$ cat src/rtl/elastic_pipeline.sv
// Chain of valid/ready register slices (single-entry or two-entry skid) that retimes a stream.
// Optional occupancy counter is enabled by defining ELASTIC_PIPELINE_OCCUPANCY_EN.
module elastic_pipeline #(
  parameter int WIDTH  = 8,
  parameter int STAGES = 4,
  parameter int SKID   = 1,
  localparam int OCC_W = (STAGES == 0) ? 1 : $clog2(2 * STAGES + 1)
) (
  input  logic             i_clk,
  input  logic             i_rst,
  input  logic             i_valid,
  output logic             o_ready,
  input  logic [WIDTH-1:0] i_data,
  output logic             o_valid,
  input  logic             i_ready,
  output logic [WIDTH-1:0] o_data,
  output logic [OCC_W-1:0] o_occupancy
);

  // Handshake: a word moves across any boundary exactly on a rising edge where
  // valid && ready are both high; valid never depends on ready of the same boundary.

  if (STAGES == 0) begin : g_bypass
    logic unused_bypass;
    assign unused_bypass = i_clk ^ i_rst;
    assign o_valid       = i_valid;
    assign o_data        = i_data;
    assign o_ready       = i_ready;
    assign o_occupancy   = '0;
  end else begin : g_pipe
    // Boundary k sits between stage k-1 and stage k; boundary 0 is the input port.
    logic             vld [STAGES+1];
    logic             rdy [STAGES+1];
    logic [WIDTH-1:0] dat [STAGES+1];
    logic [1:0]       dbg_state [STAGES];

    assign vld[0]      = i_valid;
    assign dat[0]      = i_data;
    assign o_ready     = rdy[0];
    assign o_valid     = vld[STAGES];
    assign o_data      = dat[STAGES];
    assign rdy[STAGES] = i_ready;

    for (genvar k = 0; k < STAGES; k++) begin : g_stage
      if (SKID == 0) begin : g_simple
        typedef enum logic {S_EMPTY, S_FULL} state_t;
        state_t           state_q, state_d;
        logic [WIDTH-1:0] data_q;
        logic             accept, drain;

        assign accept = vld[k] && rdy[k];
        assign drain  = (state_q == S_FULL) && rdy[k+1];

        always_ff @(posedge i_clk) begin
          if (i_rst) begin
            state_q <= S_EMPTY;
            data_q  <= '0;
          end else begin
            state_q <= state_d;
            if (accept) data_q <= dat[k];
          end
        end

        always_comb begin
          state_d = state_q;
          case (state_q)
            S_EMPTY: if (accept) state_d = S_FULL;
            S_FULL:  if (drain && !accept) state_d = S_EMPTY;
            default: state_d = S_EMPTY;
          endcase
        end

        assign rdy[k]       = (state_q == S_EMPTY) || rdy[k+1];
        assign vld[k+1]     = (state_q == S_FULL);
        assign dat[k+1]     = data_q;
        assign dbg_state[k] = {1'b0, state_q};
      end else begin : g_skid
        typedef enum logic [1:0] {S_EMPTY, S_ONE, S_TWO} state_t;
        state_t           state_q, state_d;
        logic [WIDTH-1:0] main_q, skid_q;
        logic             rdy_q;
        logic             accept, drain;

        assign accept = vld[k] && rdy_q;
        assign drain  = (state_q != S_EMPTY) && rdy[k+1];

        always_ff @(posedge i_clk) begin
          if (i_rst) begin
            state_q <= S_EMPTY;
            rdy_q   <= 1'b1;
            main_q  <= '0;
            skid_q  <= '0;
          end else begin
            state_q <= state_d;
            rdy_q   <= (state_d != S_TWO);
            case (state_q)
              S_EMPTY: if (accept) main_q <= dat[k];
              S_ONE: begin
                if (accept && drain) main_q <= dat[k];
                else if (accept)     skid_q <= dat[k];
              end
              S_TWO:   if (drain) main_q <= skid_q;
              default: ;
            endcase
          end
        end

        always_comb begin
          state_d = state_q;
          case (state_q)
            S_EMPTY: if (accept) state_d = S_ONE;
            S_ONE: begin
              if (accept && !drain)      state_d = S_TWO;
              else if (drain && !accept) state_d = S_EMPTY;
            end
            S_TWO:   if (drain) state_d = S_ONE;
            default: state_d = S_EMPTY;
          endcase
        end

        assign rdy[k]       = rdy_q;
        assign vld[k+1]     = (state_q != S_EMPTY);
        assign dat[k+1]     = main_q;
        assign dbg_state[k] = state_q;
      end
    end

`ifdef ELASTIC_PIPELINE_OCCUPANCY_EN
    logic [OCC_W-1:0] occ_q;
    logic             in_xfer, out_xfer;

    assign in_xfer  = i_valid && rdy[0];
    assign out_xfer = vld[STAGES] && i_ready;

    always_ff @(posedge i_clk) begin
      if (i_rst)                     occ_q <= '0;
      else if (in_xfer && !out_xfer) occ_q <= occ_q + 1'b1;
      else if (out_xfer && !in_xfer) occ_q <= occ_q - 1'b1;
    end

    assign o_occupancy = occ_q;
`else
    assign o_occupancy = '0;
`endif
  end

endmodule

$ cat config.mk
export PLATFORM = ihp-sg13g2
export DESIGN_NAME = elastic_pipeline
export DESIGN_NICKNAME = d
export VERILOG_FILES = /design/src/rtl/elastic_pipeline.sv
export SDC_FILE = /design/constraint.sdc
export NUM_CORES = 1
export LEC_CHECK = 0
export BUFFER_PORTS_ARGS = -buffer_cell sg13g2_buf_2
export CORE_MARGIN = 20
export CORE_UTILIZATION = 45
export DETAILED_ROUTE_END_ITERATION = 8
export PLACE_DENSITY = 0.73
export SYNTH_ARGS = -nofsm -noshare
export SYNTH_HDL_FRONTEND = slang
export SYNTH_SLANG_ARGS = --single-unit
$ cat constraint.sdc
create_clock -name i_clk -period 3.3 [get_ports i_clk]
set_clock_uncertainty 0.2 [all_clocks]
set_input_delay 0.33 -clock i_clk [delete_from_list [all_inputs] [get_ports i_clk]]
set_output_delay 0.33 -clock i_clk [all_outputs]
set_load 0.05 [all_outputs]
==> flow_metrics.py, run 1 <==
metrics = {
    "final_layout": {
        "seq_area_sq_um": 3723,
        "post-route-util_pct": 54.15,
        "diodes": 0,
        "stdcell_count": 541,
        "area_delta_synth_final_pct": 15.78,
        "multiInputGateArea_sq_um": 2836,
        "fillerInstances": 868,
        "final_nets": 551,
        "final_area_sq_um": 8174,
        "drive_gt1_share_pct": 9.612,
    },
    "setup_path": {
        "worst_r2r_path_depth": 6,
        "cp_common_cell": "buf_1",
        "startpoint_type": "flip-flop",
        "end_kind": "flip-flop",
        "critical_path_class": "reg -> reg",
        "reg2reg_to": "g_pipe.g_stage[2].g_skid.skid_q[4]",
        "cp.arrival_ns": 1.55,
        "timing.rr.start": "g_pipe.g_stage[1].g_skid.state_q[1]",
        "slowest_delay_ns": 0.26,
        "path_cells": "o21ai_1, nor4_2, buf_1, buf_1, nand2b_1, a21oi_1",
        "r2r_setup_slack_ns": 1.76,
        "critPathMaxFanout": 8,
        "critPathSlowestCell": "dfrbpq_1",
        "required_ns": 3.31,
    },
    "clock_tree": {
        "cts_root_buffer": "buf_4",
        "cts_sinks": 76,
        "clk_latency_ns": 0.34,
        "ctsResizeCount": 0,
        "post-cts-setup-buffer-count": 0,
        "cts_made_buffers": 17,
        "clkTransAtPathRegs_ns": 0.03,
        "cts_tree": "done",
        "clockBufferDepth": 2,
        "cts_htree_levels": 4,
    },
    "route": {
        "first_iter_violations": 98,
        "firstDrtPassIters": 4,
        "wire_per_inst_microns": 19.10,
        "metal4_length_microns": 187,
        "wl_metal2_mm": 6.214,
        "via_count": 2877,
        "ant_nets": 0,
        "routed.top_layer": "Metal4",
        "drc": 0,
        "routed_via_density": 5.318,
        "wl_metal3_mm": 3.933,
        "drt-total-wl_mm": 10.34,
    },
    "place": {
        "dp_hpwl_mm": 8.108,
        "gp_congestion": 0.4779,
        "placed_cell_area_sq_um": 7744,
        "place_inst": 519,
        "port_buffers": 21,
    },
    "sta": {
        "worst_slew_pin_slew_ns": 0.5120,
        "grt_setup_unrepaired": "false",
        "tns_ns": 0,
        "setup_viol": 0,
        "fin_crit_sh_pct": 46.79,
        "whs_ns": 0.06551,
        "drv_fanout": 1,
        "relSlewSlack_pct": 79.58,
        "fmax_mhz": 647.6,
        "final_max_slew_viol_count": 0,
        "min_period_ns": 1.544,
        "hold_viol": 0,
    },
    "floorplan": {
        "start_util_pct": 46.77,
        "io_pins": 26,
        "coreArea_sq_um": 15100,
        "rows": 32,
        "die_x_microns": 165.3,
        "tap_cells": 0,
        "dieArea_sq_um": 27310,
        "die_y_microns": 165.3,
    },
    "min_path": {
        "hold_depth": 3,
        "holdCritStartpoint": "i_data[4]",
        "min_to": "g_pipe.g_stage[0].g_skid.skid_q[4]",
        "hold_path_class": "in -> reg",
    },
    "pwr": {
        "peakVddDrop_v": 0.004933,
        "p_leak_nw": 461.4,
        "powerDensity_nw_per_um2": 249.8,
    },
    "logic_synthesis": {
        "netlist_area_sq_um": 7060,
        "synthCells": 419,
        "ys_types": 30,
        "ys_warn_count": 1,
        "synth_area_per_cell_sq_um": 16.85,
        "ys_seq_area_share_pct": 52.74,
        "ys_ff_latch": 76,
    },
    "grt": {
        "grt_pass1_wl_mm": 17.47,
        "grt_max_degree": 17,
        "track_usage_pct": 5.534,
        "first_global_vias": 3007,
        "gr-total-overflow": 0,
        "antenna_found_initial": 0,
    },
    "flow_run": {
        "max-cap-violations": 0,
    },
    "run_status": {
        "status": "finished, violations left",
        "violations": "fanout limit",
    },
}
critical path: cells and delay by family, from the launching register on:
| family | cells | cell delay [ns] |
|---|---|---|
| AOI/OAI and AO/OA | 2 | 0.28 |
| buffers and inverters | 2 | 0.36 |
| DFF | 1 | 0.26 |
| and+or+nand+nor | 2 | 0.32 |
layout by cell type (no fill, tap or decap):
cell	Yosys	final
inv_1	32	36
a22oi_1	4	4
a21oi_1	36	36
or3_1	5	5
nand2_2	1	1
nor2b_1	4	4
mux2_2	1	1
or2_1	1	1
nor2b_2	3	3
nand2_1	39	39
nand3b_1	2	2
nor4_2	4	4
and3_1	8	8
nand3_1	1	1
nor3_2	4	4
inv_2	1	1
o21ai_1	23	23
dlygate4sd3_1	0	1
and2_1	8	8
nand2b_1	41	41
a21o_1	1	1
nor3_1	11	11
buf_8	4	16
buf_2	8	21
tiehi	1	76
buf_1	19	32
tielo	1	4
dfrbpq_1	76	76
nor2_1	38	38
buf_4	0	1
a221oi_1	24	24
mux2_1	18	18
per-stage QoR:
| stage | setup slack [ns] | total power, mW |
|---|---|---|
| finish | 1.756 | 2.042 |
| global placement | 1.755 | 1.446 |
| detailed placement | 1.714 | 1.450 |
| CTS | 1.751 | 2.059 |
| floorplan | 1.919 | 1.419 |
| global route | 1.603 | 2.111 |
flip-flops by register name, summed over array words and instances (netlist names):
name                           flops
g_pipe.g_stage.g_skid.main_q      24
g_pipe.g_stage.g_skid.rdy_q        3
g_pipe.g_stage.g_skid.skid_q      32
g_pipe.g_stage.g_skid.state_q      8
o_data                             8
o_ready                            1
how the worst max path moves through the flow:
stage | startpoint | to | slack, ns
4_1_cts | g_pipe.g_stage[1].g_skid.state_q[1] | g_pipe.g_stage[2].g_skid.skid_q[0] | 1.75
3_5_place_dp | i_rst | g_pipe.g_stage[3].g_skid.rdy_q | 1.71
5_1_grt | g_pipe.g_stage[3].g_skid.rdy_q | g_pipe.g_stage[3].g_skid.skid_q[6] | 1.60
6_report | g_pipe.g_stage[1].g_skid.state_q[1] | g_pipe.g_stage[2].g_skid.skid_q[4] | 1.76
2_1_floorplan | o_ready | g_pipe.g_stage[0].g_skid.skid_q[0] | 1.92
3_3_place_gp | i_rst | g_pipe.g_stage[3].g_skid.rdy_q | 1.76
report_power, final:
group | total, mW | switching [mW] | internal (mW)
Combinational | 0.146 | 0.0924 | 0.0531
Sequential | 1.29 | 0.0111 | 1.28
Clock | 0.603 | 0.234 | 0.369
Total | 2.04 | 0.337 | 1.70
final cells by class:
| class | count | area share, % |
|---|---|---|
| Tie cell | 80 | 7.103 |
| Clock inverter | 4 | 0.2664 |
| Multi-Input combinational cell | 277 | 34.69 |
| Sequential cell | 76 | 45.55 |
| Timing Repair Buffer | 54 | 5.372 |
| Inverter | 33 | 2.220 |
| Clock buffer | 17 | 4.795 |
kinds of logic (layout without fill, tap and decap cells):
family | Yosys count | in the layout | synth area share (%)
muxes | 19 | 19 | 4.909
other | 2 | 80 | 0.2056
DFF | 76 | 76 | 52.74
buffers and inverters | 64 | 108 | 6.888
and+or+nand+nor | 170 | 170 | 21.95
AOI/OAI and AO/OA | 88 | 88 | 13.31
cells in the mapped netlist:
cell type	count	share of area (%)
a22oi_1	4	0.61
o21ai_1	23	3.0
nor2b_1	4	0.51
nand2_2	1	0.15
buf_2	8	1.0
nand3b_1	2	0.36
or3_1	5	0.90
tiehi	1	0.10
tielo	1	0.10
and2_1	8	1.0
buf_8	4	1.3
mux2_2	1	0.28
nand2b_1	41	5.3
nand3_1	1	0.13
a21o_1	1	0.18
inv_1	32	2.5
or2_1	1	0.13
a221oi_1	24	4.9
buf_1	19	2.0
nand2_1	39	4.0
inv_2	1	0.10
nor2_1	38	3.9
nor4_2	4	1.2
nor2b_2	3	0.54
a21oi_1	36	4.6
dfrbpq_1	76	53
and3_1	8	1.4
nor3_1	11	1.4
nor3_2	4	0.93
mux2_1	18	4.6
timing repair:
| action | CTS | global route |
|---|---|---|
| endpoints found under the setup margin | 0 | 0 |
| hold endpoints to repair | 1 | 0 |
| hold buffers | 1 | 0 |
metal layers:
| metal | vias up | track usage, % |
|---|---|---|
| Metal1 | 1640 | - |
| Metal4 | 0 | 0 |
| Metal3 | 36 | 7.888 |
| Metal5 | - | 0 |
| Metal2 | 1201 | 15.08 |
No activity file was read; power rests on OpenSTA's default activity.
==> inputs of run 2 (changes only) <==
--- a/config.mk
+++ b/config.mk
@@ -9,7 +9,7 @@
 export CORE_MARGIN = 20
 export CORE_UTILIZATION = 45
 export DETAILED_ROUTE_END_ITERATION = 8
-export PLACE_DENSITY = 0.73
+export PLACE_DENSITY = 0.75
 export SYNTH_ARGS = -nofsm -noshare
 export SYNTH_HDL_FRONTEND = slang
 export SYNTH_SLANG_ARGS = --single-unit
==> constraint.sdc (replaced) <==
create_clock -name i_clk -period 1.3 [get_ports i_clk]
set_clock_uncertainty 0.2 [all_clocks]
set_input_delay 0.13 -clock i_clk [delete_from_list [all_inputs] [get_ports i_clk]]
set_output_delay 0.13 -clock i_clk [all_outputs]
set_load 0.05 [all_outputs]
==> run 2 against run 1 <==
  * Design area increased by 5.3%
  * Combinational power rose to 2.7 times the previous value
  * Sequential cell count did not move
  * Clock power grew to 2.8 times the previous value
  * Routed wire length is 4.2% higher
  * Global-route usage grew 0.092 points
  * The run still ends with fanout limit unresolved
  * Sequential share of layout area fell by 2.2 points
  * Non-clock buffer count rose by 27
  * Sequential power grew to 2.6 times the previous value
  * Largest power group unchanged
  * Via count grew 4.9%
  * Largest cell class unchanged
==> flow_metrics.py, run 2 (synthesized netlist as in run 1, its figures left out) <==
metrics = {
    "clock_tree": {
        "clk_latency_ns": 0.34,
        "cts_htree_levels": 4,
        "clockBufferDepth": 2,
        "cts_sinks": 76,
        "cts_tree": "done",
        "cts_root_buffer": "buf_4",
        "clkTransAtPathRegs_ns": 0.03,
        "cts_made_buffers": 17,
    },
    "setup_path": {
        "critical_path_class": "in -> reg",
        "reg2reg_to": "g_pipe.g_stage[1].g_skid.main_q[2]",
        "critPathMaxFanout": 8,
        "required_ns": 1.33,
        "startpoint_type": "input pin",
        "end_kind": "flip-flop",
        "r2r_setup_slack_ns": 0.07,
        "timing.rr.start": "g_pipe.g_stage[0].g_skid.state_q[1]",
        "worst_r2r_path_depth": 5,
        "cp.arrival_ns": 1.26,
        "critPathLaunch": "i_valid",
    },
    "sta": {
        "hold_viol": 0,
        "setup_viol": 0,
        "drv_fanout": 1,
        "relSlewSlack_pct": 89.22,
        "fmax_mhz": 807.4,
        "final_max_slew_viol_count": 0,
        "worst_slew_pin_slew_ns": 0.2703,
        "fin_crit_sh_pct": 95.27,
        "fin_ws_ns": 0.06145,
        "whs_ns": 0.09151,
        "tns_ns": 0,
        "min_period_ns": 1.239,
    },
    "final_layout": {
        "top_regs": "g_pipe.g_stage.g_skid.skid_q x32, g_pipe.g_stage.g_skid.main_q x24",
        "fillerInstances": 826,
        "final_nets": 578,
        "largest_reg_flops": 32,
        "final_common_cell": "tiehi",
        "diodes": 0,
        "mostFrequentLayoutCells": "tiehi (76), dfrbpq_1 (72), buf_2 (42), nand2b_1 (41), nand2_1 (39)",
        "post-route-util_pct": 57.03,
        "multiInputGateArea_sq_um": 2836,
        "largest_register": "g_pipe.g_stage.g_skid.skid_q",
        "drive_gt1_share_pct": 13.64,
        "stdcell_count": 579,
        "final_area_sq_um": 8609,
        "area_delta_synth_final_pct": 21.95,
        "seq_area_sq_um": 3730,
    },
    "grt": {
        "first_global_vias": 3042,
        "track_usage_pct": 5.626,
        "grt_pass1_wl_mm": 17.47,
        "antenna_found_initial": 0,
        "gr-total-overflow": 0,
        "grt_max_degree": 17,
    },
    "floorplan": {
        "die_y_microns": 165.3,
        "coreArea_sq_um": 15100,
        "die_x_microns": 165.3,
        "rows": 32,
        "dieArea_sq_um": 27310,
        "tap_cells": 0,
        "io_pins": 26,
        "start_util_pct": 46.77,
    },
    "place": {
        "port_buffers": 21,
        "place_inst": 534,
        "dp_hpwl_mm": 8.239,
        "placed_cell_area_sq_um": 7876,
        "post-place-ws_ns": 0.02572,
        "gp_congestion": 0.4900,
    },
    "pwr": {
        "p_leak_nw": 447.1,
        "clkPwrFrac_pct": 31.2,
        "switching_share_pct": 16.87,
        "seq_power_share_pct": 61.3,
        "net-switching-power_mw": 0.9035,
        "peakVddDrop_v": 0.01200,
        "p_total_mw": 5.356,
        "intPower_mw": 4.453,
        "powerDensity_nw_per_um2": 622.2,
        "combinationalPowerShare_pct": 7.5,
    },
    "run_status": {
        "violations": "fanout limit",
        "status": "finished, violations left",
    },
    "min_path": {
        "min_to": "g_pipe.g_stage[2].g_skid.skid_q[7]",
        "hold_path_class": "reg -> reg",
        "holdCritStartpoint": "g_pipe.g_stage[1].g_skid.main_q[7]",
        "hold_depth": 2,
    },
    "route": {
        "routed_via_density": 5.214,
        "wire_per_inst_microns": 18.60,
        "firstDrtPassIters": 4,
        "via_count": 3019,
        "drt-total-wl_mm": 10.77,
        "first_iter_violations": 124,
        "ant_nets": 0,
        "drc": 0,
    },
    "flow_run": {
        "max-cap-violations": 0,
    },
}
run 2: worst max path at each step:
stage	slack, ns	end	depth (start not counted)
finish	0.06	g_pipe.g_stage[0].g_skid.skid_q[4]	7
global route	-0.01	g_pipe.g_stage[1].g_skid.main_q[1]	5
CTS	0.009	o_valid	4
detailed placement	0.03	g_pipe.g_stage[1].g_skid.skid_q[0]	5
global placement	0.06	g_pipe.g_stage[1].g_skid.skid_q[0]	5
floorplan	-0.03	g_pipe.g_stage[0].g_skid.skid_q[0]	4
run 2: repair_timing:
action | 4_1_cts | 5_1_grt
hold buffers | 11 | 0
endpoints found under the hold margin | 38 | 0
endpoints found under the setup margin | 0 | 37
setup buffers | 0 | 2
gates resized for setup | 0 | 17
run 2: power by group through the flow:
stage / registers [mW] / logic [mW] / clock network [mW]
after CTS: 3.28 / 0.392 / 1.71
final: 3.29 / 0.401 / 1.67
after detailed placement: 3.32 / 0.370 / 0
after global placement: 3.31 / 0.365 / 0
after floorplan: 3.35 / 0.254 / 0
after global routing: 3.29 / 0.445 / 1.81
run 2: metal layers:
metal / up-vias / track usage, % / wire, microns
Metal5: - / 0 / 0
Metal4: 0 / 0 / 195
Metal3: 52 / 7.810 / 3923
Metal2: 1261 / 15.60 / 6652
Metal1: 1706 / - / -
run 2: final cells by class:
class,instances,share of cell area (%)
Clock inverter,4,0.2529
Timing Repair Buffer,81,9.146
Multi-Input combinational cell,277,32.94
Inverter,33,2.107
Sequential cell,76,43.33
Tie cell,80,6.744
Clock buffer,28,5.479
run 2: worst max-delay path: stages:
cell	delay (ns)
dlygate4sd3_1	0.34
buf_2	0.09
nand2_2	0.09
nor4_2	0.17
buf_2	0.18
mux2_1	0.19
and2_1	0.08
==> inputs of run 3 (changes only) <==
--- a/config.mk
+++ b/config.mk
@@ -7,9 +7,9 @@
 export LEC_CHECK = 0
 export BUFFER_PORTS_ARGS = -buffer_cell sg13g2_buf_2
 export CORE_MARGIN = 20
-export CORE_UTILIZATION = 45
+export CORE_UTILIZATION = 54
 export DETAILED_ROUTE_END_ITERATION = 8
-export PLACE_DENSITY = 0.75
+export PLACE_DENSITY = 0.87
 export SYNTH_ARGS = -nofsm -noshare
 export SYNTH_HDL_FRONTEND = slang
 export SYNTH_SLANG_ARGS = --single-unit
==> run 3 against run 2 <==
  * The flow still finishes with violations (fanout limit)
  * Setup slack lost 0.020 ns
  * Largest power group unchanged
  * Highest routed layer unchanged
  * Via count grew 4.8%
  * First-iteration DRC count grew 36%
  * Non-clock buffer count grew 8
==> flow_metrics.py, run 3 (synthesized netlist as in run 1, its figures left out) <==
metrics = {
    "run_status": {
        "violations": "fanout limit",
        "status": "finished, violations left",
    },
    "setup_path": {
        "cp.arrival_ns": 1.27,
        "end_kind": "flip-flop",
        "path_buf_inv": 3,
        "path_cells": "o21ai_1, buf_2, nor4_2, buf_2, buf_1, nand2b_1, a21oi_1",
        "r2r_setup_slack_ns": 0.04,
        "critical_path.top_delay_family": "buffers and inverters",
        "timing.rr.start": "g_pipe.g_stage[1].g_skid.state_q[0]",
        "cp_common_cell": "buf_2",
        "critical_path_class": "reg -> reg",
        "startpoint_type": "flip-flop",
        "critPathSlowestCell": "dfrbpq_1",
        "cp_num_cells": 7,
        "reg2reg_to": "g_pipe.g_stage[2].g_skid.skid_q[0]",
        "critPathMaxFanout": 4,
        "required_ns": 1.31,
        "slowest_delay_ns": 0.20,
        "worst_r2r_path_depth": 7,
    },
    "route": {
        "wire_per_inst_microns": 19.84,
        "firstDrtPassIters": 4,
        "first_iter_violations": 169,
        "via_count": 3164,
        "routed_via_density": 5.390,
        "wl_metal2_mm": 7.243,
        "drt-total-wl_mm": 11.65,
        "ant_nets": 0,
        "wl_metal3_mm": 4.006,
        "metal4_length_microns": 398,
        "drc": 0,
    },
    "place": {
        "port_buffers": 21,
        "dp_hpwl_mm": 8.737,
        "place_inst": 536,
        "gp_congestion": 0.4748,
    },
    "grt": {
        "gr-total-overflow": 0,
        "grt_max_degree": 17,
        "first_global_vias": 3069,
        "use_metal4_pct": 0,
        "grt_pass1_wl_mm": 18.84,
        "antenna_found_initial": 0,
        "track_usage_pct": 6.875,
        "grtUsagemetal2_pct": 20.29,
        "use_metal3_pct": 8.678,
        "grt_busiest_layer": "Metal2",
    },
    "floorplan": {
        "coreArea_sq_um": 12470,
        "die_y_microns": 154.3,
        "dieArea_sq_um": 23820,
        "start_util_pct": 56.61,
        "rows": 29,
        "io_pins": 26,
        "die_x_microns": 154.3,
        "tap_cells": 0,
    },
    "final_layout": {
        "diodes": 0,
        "multiInputGateArea_sq_um": 2840,
        "seq_area_sq_um": 3730,
        "final_common_cell": "tiehi",
        "largest_reg_flops": 32,
        "stdcell_count": 587,
        "post-route-util_pct": 69.61,
        "final_nets": 586,
        "drive_gt1_share_pct": 12.61,
        "fillerInstances": 559,
        "largest_register": "g_pipe.g_stage.g_skid.skid_q",
        "area_delta_synth_final_pct": 22.95,
        "top_regs": "g_pipe.g_stage.g_skid.skid_q x32, g_pipe.g_stage.g_skid.main_q x24",
        "mostFrequentLayoutCells": "tiehi (76), dfrbpq_1 (72), buf_1 (51), nand2b_1 (41), nand2_1 (39)",
    },
    "sta": {
        "fin_crit_sh_pct": 96.81,
        "hold_viol": 0,
        "relSlewSlack_pct": 91.60,
        "drv_fanout": 1,
        "final_max_slew_viol_count": 0,
        "fmax_mhz": 794.6,
        "min_period_ns": 1.259,
        "setup_viol": 0,
        "whs_ns": 0.09261,
        "worst_slew_pin_slew_ns": 0.2106,
        "tns_ns": 0,
    },
    "clock_tree": {
        "clkTransAtPathRegs_ns": 0.03,
        "clk_latency_ns": 0.34,
        "cts_sinks": 76,
        "cts_made_buffers": 17,
        "cts_tree": "done",
        "cts_htree_levels": 4,
        "clockBufferDepth": 2,
        "cts_root_buffer": "buf_4",
    },
    "min_path": {
        "holdCritStartpoint": "g_pipe.g_stage[2].g_skid.main_q[6]",
        "min_to": "g_pipe.g_stage[3].g_skid.skid_q[6]",
        "hold_depth": 2,
        "hold_path_class": "reg -> reg",
    },
    "pwr": {
        "powerDensity_nw_per_um2": 617.3,
        "p_leak_nw": 292.1,
        "peakVddDrop_v": 0.007207,
        "p_total_mw": 5.358,
    },
    "flow_run": {
        "max-cap-violations": 0,
    },
}
[run 3: changes by cell type in the layout (fill, tap and decap cells not counted)]
cell	change
buf_8	+1
buf_2	-8
nor2_1	-1
buf_1	+14
buf_4	+1
nor2_2	+1
[run 3: worst min-delay path, delay by kind of cell, from the launching register on]
family / cells / cell delay, ns
simple gates: 1 / 0.03
flops: 1 / 0.17
compound gates: 1 / 0.05
[run 3: cell type report]
type | instances | share of cell area [%]
clock buffers | 28 | 5.435
tie cells | 80 | 6.689
repair buffers | 89 | 9.845
flip-flops and latches | 76 | 42.98
inverters | 33 | 2.090
clock inverters | 4 | 0.2508
multi-input cells | 277 | 32.71
[run 3: worst max path at each step]
stage	start	end	slack, ns
global placement	g_pipe.g_stage[2].g_skid.state_q[1]	g_pipe.g_stage[3].g_skid.skid_q[6]	0.02
detailed placement	g_pipe.g_stage[2].g_skid.state_q[1]	g_pipe.g_stage[3].g_skid.skid_q[4]	-0.03
floorplan	o_ready	g_pipe.g_stage[0].g_skid.skid_q[0]	-0.03
CTS	g_pipe.g_stage[3].g_skid.rdy_q	g_pipe.g_stage[3].g_skid.skid_q[0]	0.03
global route	g_pipe.g_stage[1].g_skid.state_q[0]	g_pipe.g_stage[2].g_skid.skid_q[0]	-0.02
finish	g_pipe.g_stage[1].g_skid.state_q[0]	g_pipe.g_stage[2].g_skid.skid_q[0]	0.04
[run 3: power breakdown]
part | internal (mW) | switching (mW)
sequential | 3.26 | 0.0284
clock | 1.03 | 0.626
combinational | 0.167 | 0.248
total | 4.46 | 0.902
[run 3: per-stage QoR]
stage	cell area, sq um	worst slack [ns]
after floorplan	7628	-0.03258
after global placement	7911	0.02127
after detailed placement	7911	-0.02849
after CTS	8595	0.03217
after global routing	8680	-0.01961
final	8680	0.04147
[run 3: layer usage]
layer	share of wire (%)	up-vias
Metal2	62	1364
Metal1	-	1724
Metal4	3.4	0
Metal3	34	76
Metal5	0	-
[run 3: what timing repair did]
action,4_1_cts,5_1_grt
gates resized for setup,2,5
pin swaps,2,5
setup buffers,1,7
hold buffers,11,0
hold endpoints to repair,42,0
setup endpoints to repair,4,31
